$ cat src/rtl/sdram_host_pkg.sv
// Shared types and helpers for the SDRAM host request sequencer.
package sdram_host_pkg;

    localparam int unsigned DROP_CNT_W = 8;
    localparam int unsigned DROP_SUM_W = DROP_CNT_W + 1;

    typedef enum logic [2:0] {
        IDLE    = 3'd0,
        WR_REQ  = 3'd1,
        WR_WAIT = 3'd2,
        RD_REQ  = 3'd3,
        RD_WAIT = 3'd4
    } state_t;

    // Adds 0..2 dropped requests to the counter, clamping at all-ones.
    function automatic logic [DROP_CNT_W-1:0] sat_add(
        input logic [DROP_CNT_W-1:0] cnt,
        input logic [1:0]            inc
    );
        logic [DROP_SUM_W-1:0] sum;
        sum = {1'b0, cnt} + DROP_SUM_W'(inc);
        sat_add = sum[DROP_CNT_W] ? {DROP_CNT_W{1'b1}} : sum[DROP_CNT_W-1:0];
    endfunction

endpackage

$ cat src/rtl/sdram_host_sequencer_req_slot.sv
// One-deep pending request register with optional payload and drop indication.
module req_slot #(
    parameter int unsigned DATA_WIDTH = 16,
    localparam int unsigned PW = (DATA_WIDTH == 0) ? 1 : DATA_WIDTH
) (
    input  logic          clk,
    input  logic          rst,
    input  logic          req,
    input  logic          clr,
    input  logic [PW-1:0] data_in,
    output logic          pend,
    output logic [PW-1:0] data_out,
    output logic          drop_c
);

    logic accept_c;

    // A slot freed this cycle by its consumer can take a new request at once.
    assign drop_c   = req && pend && !clr;
    assign accept_c = req && !drop_c;

    always_ff @(posedge clk or posedge rst) begin
        if (rst) begin
            pend <= 1'b0;
        end else if (req) begin
            pend <= 1'b1;
        end else if (clr) begin
            pend <= 1'b0;
        end
    end

    generate
        if (DATA_WIDTH == 0) begin : g_no_payload
            logic payload_unused;
            assign payload_unused = ^data_in;
            assign data_out       = '0;
        end else begin : g_payload
            always_ff @(posedge clk or posedge rst) begin
                if (rst) begin
                    data_out <= '0;
                end else if (accept_c) begin
                    data_out <= data_in;
                end
            end
        end
    endgenerate

endmodule

$ cat src/rtl/sdram_host_sequencer.sv
// Sequences host write/read pulses into enable/busy handshakes with the SDRAM controller.
module sdram_host_sequencer
    import sdram_host_pkg::*;
#(
    parameter int unsigned HADDR_WIDTH = 24,
    parameter int unsigned DATA_WIDTH  = 16,
    parameter int unsigned ACK_TIMEOUT = 255
) (
    input  logic                   clk,
    input  logic                   rst,
    input  logic                   wr_req,
    input  logic                   rd_req,
    input  logic [DATA_WIDTH-1:0]  wr_data,
    output logic [HADDR_WIDTH-1:0] haddr,
    output logic [DATA_WIDTH-1:0]  data_input,
    output logic                   wr_enable,
    output logic                   rd_enable,
    input  logic                   busy,
    input  logic [DATA_WIDTH-1:0]  data_output,
    output logic [DATA_WIDTH-1:0]  rd_data,
    output logic                   rd_valid,
    output logic                   timeout_err,
    output logic [DROP_CNT_W-1:0]  drop_cnt
);

    localparam int unsigned TO_W = (ACK_TIMEOUT < 1) ? 1 : $clog2(ACK_TIMEOUT + 1);
    localparam logic [TO_W-1:0] TO_LAST = TO_W'(ACK_TIMEOUT - 1);

    state_t                 state;
    logic [HADDR_WIDTH-1:0] wr_ptr;
    logic                   have_wr;
    logic [TO_W-1:0]        to_cnt;

    logic                   wr_pend;
    logic                   rd_pend;
    logic [DATA_WIDTH-1:0]  wr_pend_data;
    logic                   rd_slot_unused;
    logic                   wr_drop_c;
    logic                   rd_drop_c;
    logic                   wr_take_c;
    logic                   rd_take_c;
    logic [1:0]             drop_inc_c;

    // Slots hold requests not yet launched; launching from IDLE consumes them.
    assign wr_take_c  = (state == IDLE) && wr_pend;
    assign rd_take_c  = (state == IDLE) && !wr_pend && rd_pend;
    assign drop_inc_c = {1'b0, wr_drop_c} + {1'b0, rd_drop_c};

    req_slot #(
        .DATA_WIDTH (DATA_WIDTH)
    ) u_wr_slot (
        .clk      (clk),
        .rst      (rst),
        .req      (wr_req),
        .clr      (wr_take_c),
        .data_in  (wr_data),
        .pend     (wr_pend),
        .data_out (wr_pend_data),
        .drop_c   (wr_drop_c)
    );

    req_slot #(
        .DATA_WIDTH (0)
    ) u_rd_slot (
        .clk      (clk),
        .rst      (rst),
        .req      (rd_req),
        .clr      (rd_take_c),
        .data_in  (1'b0),
        .pend     (rd_pend),
        .data_out (rd_slot_unused),
        .drop_c   (rd_drop_c)
    );

    always_ff @(posedge clk or posedge rst) begin
        if (rst) begin
            state       <= IDLE;
            wr_ptr      <= '0;
            have_wr     <= 1'b0;
            to_cnt      <= '0;
            haddr       <= '0;
            data_input  <= '0;
            wr_enable   <= 1'b0;
            rd_enable   <= 1'b0;
            rd_data     <= '0;
            rd_valid    <= 1'b0;
            timeout_err <= 1'b0;
            drop_cnt    <= '0;
        end else begin
            rd_valid    <= 1'b0;
            timeout_err <= 1'b0;
            drop_cnt    <= sat_add(drop_cnt, drop_inc_c);

            case (state)
                IDLE: begin
                    if (wr_pend) begin
                        state      <= WR_REQ;
                        wr_enable  <= 1'b1;
                        haddr      <= wr_ptr;
                        data_input <= wr_pend_data;
                        to_cnt     <= '0;
                    end else if (rd_pend) begin
                        state     <= RD_REQ;
                        rd_enable <= 1'b1;
                        haddr     <= have_wr ? (wr_ptr - HADDR_WIDTH'(1)) : '0;
                        to_cnt    <= '0;
                    end
                end

                WR_REQ: begin
                    if (busy) begin
                        state     <= WR_WAIT;
                        wr_enable <= 1'b0;
                    end else if (to_cnt == TO_LAST) begin
                        state       <= IDLE;
                        wr_enable   <= 1'b0;
                        timeout_err <= 1'b1;
                    end else begin
                        to_cnt <= to_cnt + TO_W'(1);
                    end
                end

                RD_REQ: begin
                    if (busy) begin
                        state     <= RD_WAIT;
                        rd_enable <= 1'b0;
                    end else if (to_cnt == TO_LAST) begin
                        state       <= IDLE;
                        rd_enable   <= 1'b0;
                        timeout_err <= 1'b1;
                    end else begin
                        to_cnt <= to_cnt + TO_W'(1);
                    end
                end

                // Address advances only once the controller has finished the write.
                WR_WAIT: begin
                    if (!busy) begin
                        wr_ptr  <= wr_ptr + HADDR_WIDTH'(1);
                        have_wr <= 1'b1;
                        state   <= IDLE;
                    end
                end

                RD_WAIT: begin
                    if (!busy) begin
                        rd_data  <= data_output;
                        rd_valid <= 1'b1;
                        state    <= IDLE;
                    end
                end

                default: begin
                    state     <= IDLE;
                    wr_enable <= 1'b0;
                    rd_enable <= 1'b0;
                end
            endcase
        end
    end

endmodule

$ cat config.mk
export PLATFORM = ihp-sg13g2
export DESIGN_NAME = sdram_host_sequencer
export DESIGN_NICKNAME = d
export VERILOG_FILES = /design/src/rtl/sdram_host_pkg.sv /design/src/rtl/sdram_host_sequencer_req_slot.sv /design/src/rtl/sdram_host_sequencer.sv
export SDC_FILE = /design/constraint.sdc
export NUM_CORES = 1
export LEC_CHECK = 0
export ABC_AREA = 1
export BUFFER_PORTS_ARGS = -buffer_cell sg13g2_buf_2
export CELL_PAD_IN_SITES_DETAIL_PLACEMENT = 1
export CELL_PAD_IN_SITES_GLOBAL_PLACEMENT = 1
export CORE_ASPECT_RATIO = 1.4
export CORE_MARGIN = 20
export CORE_UTILIZATION = 40
export DETAILED_ROUTE_END_ITERATION = 10
export GPL_TIMING_DRIVEN = 0
export PLACE_DENSITY_LB_ADDON = 0.3
export SYNTH_ARGS = -nofsm -noshare
export SYNTH_HDL_FRONTEND = slang
export SYNTH_SLANG_ARGS = --single-unit
$ cat constraint.sdc
create_clock -name clk -period 7.7 [get_ports clk]
set_input_delay 0.385 -clock clk [delete_from_list [all_inputs] [get_ports clk]]
set_output_delay 0.385 -clock clk [all_outputs]
set_load 0.005 [all_outputs]
==> metrics, run 1 <==
Primary FF master, synth dfrbpq_1; worst skew pair latency 360 ps; Fin Hold WS 190 ps; max-fanout violation count 1; leak pwr 747 nW; r2r setup slk 5460 ps; WS Path Type reg2reg; Power Density 206 mW/mm2; DP Wirelength 15400 um; max-cap violation count 0; Final Hold Viols 0; syn nets 542; die area 0.0388 mm2; CTS buffer count 49; root buffer cell buf_8; Final Slew Violations 0; # rows 48; Final nets 727; total wire length 20400 um; die span in x 172 um; fin crit period 2240 ps; hold-critical path depth 2; relative slew slack 88.0%; Placeable Area 0.0240 mm2; IO Count 105; Power, Total 2.57 mW; Setup violations, final 0; GRT Total Usage 7.20%; fin crit share 29.1%; worst r2r path cells 13; count leader, synth dfrbpq_1; Congestion Overflow GR 0; Metal3 wire len 8250 um; Initial Utilization 40.9%; Taps Inserted 0; clock slew at reported path FFs 20 ps; Port Buffers 104; Syn-to-layout area delta 27.6%; Post-Route Skew 7.12 ps; Vias per Instance 5.95; RD Place Congestion 0.479; top cells by area, synth dfrbpq_1, mux2_1, nand2_1, inv_1, xnor2_1; die height 225 um; peak supply drop 1.20 mV; Yosys cell types 28; Hold Path Class in2reg; fin cells 694; Syn. warnings 1; largest area contributor in the netlist dfrbpq_1; Seq/Total Area, Yosys 61.1%; Seq cells post-synth 122; total number of vias 4129; top cells by count, synth dfrbpq_1, inv_1, nand2_1; placed insts 639; Mapped Avg Cell Area 19.4 um2; Metal2 Wirelength 11900 um; Max clock buf depth 3; DR iter-0 viols 153; first-pass GRT wire length 31500 um; RSZ-0062 raised after global routing no; WP data required 7940 ps; post-synthesis cell area 0.00979 mm2; Max Fclk 0.446 GHz; number of remaining DRC errors 0; clock sinks 122; worst-path fanout max 8; Critical Path Sink Type flop; share of layout cells above drive strength 1 24.8%; setup TNS 0 ps; Post-CTS Setup Bufs 0; Yosys top cell area share 61.1%; Mapped Cells 505; Post-CTS Resized 0; H-tree levels 5; worst slew pin tran 302 ps; vias in the first global route 4502; Routed WL per cell 29.4 um; status finished with violations; Routed Antenna Nets 0; critical path launch point type flop; ANT cells 0; routed wl Metal4 198 um; fin util 52.1%; antenna violations before repair 0; failing checks fanout limit; CP Data Arrival Time 2490 ps; hold-fix buffer count after cts 0; CTS tree done; DR pass1 iterations 4; largest net degree at the start of global routing 17
-- kinds of logic (layout without fill, tap and decap cells) --
logic type,after synthesis,count (layout),share of synthesized area [%]
buffers and inverters,77,266,5.52
AOI/OAI and AO/OA,79,79,7.88
xor gates and xnor gates,22,22,3.26
muxes,48,48,8.90
and+or+nand+nor,157,157,13.4
DFF,122,122,61.1
-- report_power, final --
part / internal, mW / switching [mW]
clock network: 0.617 / 0.245
registers: 1.14 / 0.0770
logic: 0.243 / 0.244
total: 2.00 / 0.566
-- stage by stage --
step	worst slack [ps]	area (um2)
after detailed placement	5500	10900
final	5460	12500
after global placement	4170	10700
after floorplan	5020	9790
after CTS	5460	12500
after global routing	5270	12500
-- final timing paths --
path                                startpoint               endpoint
worst max-delay path            u_wr_slot.pend              haddr[23]
worst min-delay path                      busy            timeout_err
worst max register to register  u_wr_slot.pend              haddr[23]
worst min register to register       haddr[22]              haddr[22]
max in group asynchronous                  rst  u_wr_slot.data_out[1]
min in group asynchronous                  rst              to_cnt[1]
-- cell type report --
class / instances / area [um2]
flip-flops and latches: 122 / 5980
clock inverters: 6 / 32.7
repair buffers: 134 / 1160
plain buffers: 16 / 194
fillers: 1537 / 11500
inverters: 61 / 347
clock buffers: 49 / 1500
multi-input cells: 306 / 3270
-- state kept, by name (all words and copies together), names as in the netlist, 3 cells and up --
name                flops
data_input             16
haddr                  24
state                   3
rd_data                16
wr_ptr                 24
to_cnt                  8
u_wr_slot.data_out     16
drop_cnt                8
-- per-layer routing --
metal,vias up,part of all wire (%),GRT usage (%)
Metal1,2144,-,-
Metal2,1957,59,19.4
Metal3,28,40,10.2
Metal5,-,0,0
Metal4,0,0.97,0.137
-- layout by cell type, fill, tap and decap left out --
master / instances
a21o_1: 14
a21oi_1: 32
a22oi_1: 2
and3_1: 1
buf_1: 42
buf_16: 17
buf_2: 104
buf_4: 1
buf_8: 35
dfrbpq_1: 122
inv_1: 65
inv_2: 1
inv_8: 1
mux2_1: 48
nand2_1: 56
nand2_2: 5
nand2b_1: 2
nand3_1: 21
nand4_1: 7
nor2_1: 39
nor2_2: 5
nor2b_1: 9
nor2b_2: 1
nor3_1: 6
nor3_2: 2
nor4_1: 3
o21ai_1: 31
xnor2_1: 21
xor2_1: 1
-- worst max-delay path, stage by stage (launching register included) --
cell and delay, ps:
dfrbpq_1 200, buf_16 90, buf_1 180, inv_8 50, nand2_2 70, nor2b_2 110, nand4_1 300, nor3_2 240
nand4_1 300, nor3_2 250, nand3_1 140, nand2b_1 70, nand3_1 80, nand2_1 50
Note: power is estimated with default switching activity, not from simulation.
==> run 2, diff against run 1 <==
clock period = 1.96 ns   (was 7.7 ns; I/O delays follow)
==> run 2 against run 1 <==
  * The run still ends with fanout limit unresolved
  * Flip-flop and latch count unchanged
  * Die area is the same
  * Design area is 5.6% higher
  * Register-to-register slack worse by 5300 ps
  * Via count is 5.0% higher
  * Global-route usage rose by 0.41 points
  * Critical path type unchanged
==> metrics, run 2 (synthesized netlist as in run 1, its figures left out) <==
Routed Antenna Nets 0 (unchanged); setup TNS 0 ps (unchanged); Congestion Overflow GR 0 (unchanged); # rows 48 (unchanged); Largest regs haddr x24, wr_ptr x24; clock sinks 122 (unchanged); largest net degree at the start of global routing 17 (unchanged); Initial Utilization 40.9% (unchanged); antenna violations before repair 0 (unchanged); total number of vias 4337 (+5.0%); commonest non-fill, non-tap cell in the layout dfrbpq_1; share of layout cells above drive strength 1 24.7% (-0.12 points); vias in the first global route 4639 (+3.0%); critical path launch point type flop; ANT cells 0 (unchanged); total wire length 21600 um (+5.8%); worst slew pin tran 278 ps (-23.6 ps); DR pass1 iterations 4 (unchanged); RSZ-0062 raised after global routing yes; Setup violations, final 0 (unchanged); commonest non-fill, non-tap cells in the layout dfrbpq_1, buf_2, inv_1; Post-Route Skew 9.47 ps (+2.35 ps); Power Density 775 mW/mm2 (+280%); Fin Hold WS 273 ps (+83.0 ps); Routed WL per cell 29.1 um (-1.1%); Placeable Area 0.0240 mm2 (unchanged); Port Buffers 104 (unchanged); fin cells 742 (+6.9%); die area 0.0388 mm2 (unchanged); worst-path fanout max 8 (unchanged); WS Path Type reg2reg; max-cap violation count 0 (unchanged); Critical Path Sink Type flop; CTS buffer count 49 (unchanged); Max Fclk 0.548 GHz (+23%); Final Slew Violations 0 (unchanged); Final Hold Viols 0 (unchanged); Syn-to-layout area delta 34.7%; placed insts 639 (unchanged); IO Count 105 (unchanged); leak pwr 712 nW (-4.6%); GRT Total Usage 7.61% (+0.41 points); die height 225 um (unchanged); RD Place Congestion 0.482 (+0.63%); fin crit share 93.0% (+64 points); first-pass GRT wire length 33100 um (+5.1%); H-tree levels 5 (unchanged); max-fanout violation count 1 (unchanged); Final nets 775 (+6.6%); Max clock buf depth 3 (unchanged); status finished with violations; relative slew slack 88.9% (+0.94 points); root buffer cell buf_8; die span in x 172 um (unchanged); Taps Inserted 0 (unchanged); number of remaining DRC errors 0 (unchanged); DP Wirelength 15300 um (-0.43%); Hold Path Class in2async; Vias per Instance 5.85 (-1.8%); peak supply drop 18.3 mV (+1400%); failing checks fanout limit; fin crit period 1820 ps (-421 ps); CP Data Arrival Time 2050 ps (-440 ps); DR iter-0 viols 220 (+44%); WP data required 2190 ps (-5750 ps); clock slew at reported path FFs 20 ps (about the same); worst skew pair latency 370 ps (about the same); CTS tree done
[run 2: cell types whose count changed in the layout (fill, tap and decap cells not counted), sizes merged]
cell / before / now
buf: 199 / 212
dlygate4sd3: 0 / 35
[run 2: area by class of cell]
cell class	count	area (um2)
fillers	1509	10800
flip-flops and latches	122	5980
multi-input cells	306	3300
repair buffers	182	1830
clock buffers	49	1500
inverters	61	348
plain buffers	16	194
clock inverters	6	32.7
[run 2: power by group]
group / total, mW / switching, mW / internal [mW]
clock: 3.38 / 0.960 / 2.42
combinational: 2.05 / 1.03 / 1.02
sequential: 4.79 / 0.312 / 4.48
[run 2: metal layers]
layer | global-route usage [%] | routed length, um
Metal5 | 0 | 0
Metal4 | 0.103 | 259
Metal3 | 10.7 | 8630
Metal2 | 20.6 | 12700
[run 2: worst max-delay path: stages (launching register included)]
cell and delay (ps):
dfrbpq_1 200, buf_16 90, buf_2 140, inv_8 40
nand2_2 70, nor2b_2 100, nand4_1 110, buf_2 110
nor3_2 140, nand4_1 120, buf_2 120, nor3_2 170
buf_1 130, xnor2_1 70, o21ai_1 90
[run 2: worst paths after layout]
check	end	slack, ps	cells past startpoint	startpoint
worst min register to register	haddr[0]	300	2	haddr[0]
min in group clk	u_wr_slot.data_out[2]	290	3	wr_data[2]
worst max-delay path	haddr[21]	140	14	u_wr_slot.pend
max in group asynchronous	haddr[13]	1140	6	rst
worst min-delay path	u_wr_slot.data_out[2]	270	4	rst
worst max register to register	haddr[21]	140	14	u_wr_slot.pend
[run 2: what timing repair did]
action / CTS / global route
pin swaps: 2 / 6
hold buffers: 35 / 0
setup buffers: 3 / 10
resized for setup: 3 / 5
hold endpoints to repair: 36 / 0
gates cloned: 0 / 0
setup endpoints to repair: 15 / 21
[run 2: metrics by stage]
stage / power (mW) / setup slack, ps / utilization, % / instance area [um2]
2_1_floorplan: 5.86 / 398 / - / 9790
3_3_place_gp: 6.61 / 69.0 / 44.8 / 10700
3_5_place_dp: 6.75 / -233 / 45.7 / 11000
4_1_cts: 10.2 / 15.6 / 54.7 / 13100
5_1_grt: 10.7 / -45.1 / 55.1 / 13200
6_report: 10.2 / 136 / 55.1 / 13200
==> run 3, diff against run 2 <==
--- a/config.mk
+++ b/config.mk
@@ -15,5 +15,5 @@
 export DETAILED_ROUTE_END_ITERATION = 10
 export GPL_TIMING_DRIVEN = 0
-export PLACE_DENSITY_LB_ADDON = 0.3
+export PLACE_DENSITY = 0.74
 export SYNTH_ARGS = -nofsm -noshare
 export SYNTH_HDL_FRONTEND = slang
==> constraint.sdc (replaced) <==
create_clock -name clk -period 1.87 [get_ports clk]
set_input_delay 0.187 -clock clk [delete_from_list [all_inputs] [get_ports clk]]
set_output_delay 0.187 -clock clk [all_outputs]
set_load 0.005 [all_outputs]
==> run 3 against run 2 <==
  * The run still ends with fanout limit unresolved
  * Register-to-register slack got worse by 40 ps
  * First-iteration DRC count fell by 29%
  * Worst setup slack got worse by 43 ps
  * Design area fell by 2.2%
  * Clock-buffer cell count did not move
  * Power rose by 4.8%
  * Core utilization fell by 1.2 points
  * Die area did not move
  * Clock skew fell by 4.1 ps
  * Non-clock buffer count fell by 17
  * Critical endpoint is now haddr[23]
  * Largest power group unchanged
  * Maximum frequency rose by 2.6%
==> metrics, run 3 (synthesized netlist as in run 1, its figures left out) <==
max-cap violation count 0 (unchanged); worst slew pin tran 264 ps (-14.1 ps); cell mode on critical path nand4_1; hold path startpoint data_output[4]; antenna violations before repair 0 (unchanged); WS Path Type reg2reg; worst-path fanout max 8 (unchanged); Worst path slowest cell nand4_1; CTS tree done; critical path launch point type flop; first-pass GRT wire length 32100 um (-3.1%); FILL cells 1504 (-0.33%); Placeable Area 0.0240 mm2 (unchanged); RD Place Congestion 0.480 (-0.39%); Taps Inserted 0 (unchanged); leak pwr 727 nW (+2.1%); total wire length 21500 um (-0.25%); RR Endpoint haddr[23]; total number of vias 4302 (-0.81%); WP data required 2110 ps (-80 ps); Routed Antenna Nets 0 (unchanged); DR pass1 iterations 4 (unchanged); placed insts 638 (-0.16%); Critical Path Sink Type flop; relative slew slack 89.5% (+0.56 points); number of remaining DRC errors 0 (unchanged); Congestion Overflow GR 0 (unchanged); # rows 48 (unchanged); CP peak stage delay 220 ps (+20 ps); fin crit period 1780 ps (-46.5 ps); r2r setup slk 90 ps (-40 ps); die area 0.0388 mm2 (unchanged); peak supply drop 10.4 mV (-43%); fin cells 725 (-2.3%); Final Hold Viols 0 (unchanged); Final nets 758 (-2.2%); Routed WL per cell 29.7 um (+2.1%); Max clock buf depth 3 (unchanged); crit-path cells buf_16 -> buf_2 -> inv_8 -> nand2_2 -> nor2b_2 -> nand4_1 -> nor3_2 -> nand4_1 -> nor3_2 -> buf_1 -> nand4_1 -> nand3_1 -> nand2_1; GRT Total Usage 7.32% (-0.29 points); share of layout cells above drive strength 1 26.6% (+2.0 points); Final Slew Violations 0 (unchanged); worst skew pair latency 360 ps (about the same); Largest regs haddr x24, wr_ptr x24; H-tree levels 5 (unchanged); Port Buffers 104 (unchanged); commonest non-fill, non-tap cells in the layout dfrbpq_1, buf_2, inv_1; CP Data Arrival Time 2020 ps (-30 ps); die span in x 172 um (unchanged); fin crit share 95.0% (+2.0 points); die height 225 um (unchanged); hold-critical path depth 2; DP Wirelength 15200 um (-0.86%); Post-Route Skew 5.35 ps (-4.12 ps); vias in the first global route 4513 (-2.7%); Initial Utilization 40.9% (unchanged); Vias per Instance 5.93 (+1.5%); DR iter-0 viols 157 (-29%); clock sinks 122 (unchanged); Max Fclk 0.563 GHz (+2.6%); status finished with violations; CTS buffer count 49 (unchanged); Power, Total 10.7 mW (+4.8%); Power Density 831 mW/mm2 (+7.2%); Metal2 Wirelength 12500 um (-1.4%); Metal3 wire len 8600 um (-0.35%); Hold Path Class in2reg; ANT cells 0 (unchanged); Setup violations, final 0 (unchanged); clock slew at reported path FFs 20 ps (about the same); largest net degree at the start of global routing 17 (unchanged); WHS Endpoint rd_data[4]; max-fanout violation count 1 (unchanged); failing checks fanout limit; routed wl Metal4 417 um (+61%); RR Startpoint u_wr_slot.pend; commonest non-fill, non-tap cell in the layout dfrbpq_1; worst r2r path cells 13 (-1); root buffer cell buf_8; Syn-to-layout area delta 31.8%; IO Count 105 (unchanged)
==> run 3: worst max-delay path by stage <==
stage / startpoint / endpoint / slack [ps]
floorplan: u_wr_slot.pend / haddr[22] / 310
CTS: u_wr_slot.pend / haddr[23] / 9
finish: u_wr_slot.pend / haddr[23] / 90
global placement: rst / u_wr_slot.data_out[12] / -60
detailed placement: u_wr_slot.pend / haddr[22] / -310
global route: u_wr_slot.pend / haddr[21] / -60
==> run 3: metrics by stage <==
step	util [%]	setup WS (ps)	hold WS, ps	cell area, um2	TNS [ps]
floorplan	-	308	247	9790	0
global placement	44.8	-63.6	281	10700	-4250
detailed placement	45.7	-312	287	10900	-2010
CTS	52.6	8.58	0.145	12600	0
global route	53.9	-59.7	1.26	12900	-183
finish	53.9	92.8	25.9	12900	0
==> run 3: worst max-delay path, delay by kind of cell, from the launching register on <==
kind          cells  cell delay [ps]
simple gates      9             1090
flops             1              200
buf+inv           4              370
==> run 3: area by class of cell <==
type	count	area [um2]	share of cell area, %
clock inverters	6	32.7	0.253
flip-flops and latches	122	5980	46.3
repair buffers	165	1510	11.7
clock buffers	49	1500	11.7
inverters	61	350	2.71
plain buffers	16	194	1.50
multi-input cells	306	3330	25.8
==> run 3: where the power goes <==
part           internal [mW]  switching [mW]  total, mW
Sequential              4.69           0.327       5.02
Clock                   2.54            1.02       3.56
Combinational           1.07            1.07       2.14
Total                   8.30            2.42       10.7
==> run 3: what timing repair did <==
action / in CTS / in global routing
hold endpoints to repair: 4 / 8
setup buffers: 5 / 15
resized for setup: 2 / 16
setup endpoints to repair: 16 / 24
cloned: 0 / 0
pin swaps: 6 / 8
hold buffers: 4 / 8
==> run 3: layer usage <==
metal | up-vias | global-route usage (%) | share of wire (%)
Metal3 | 64 | 10.4 | 40
Metal1 | 2207 | - | -
Metal2 | 2031 | 19.7 | 58
Metal5 | - | 0 | 0
Metal4 | 0 | 0.0458 | 1.9
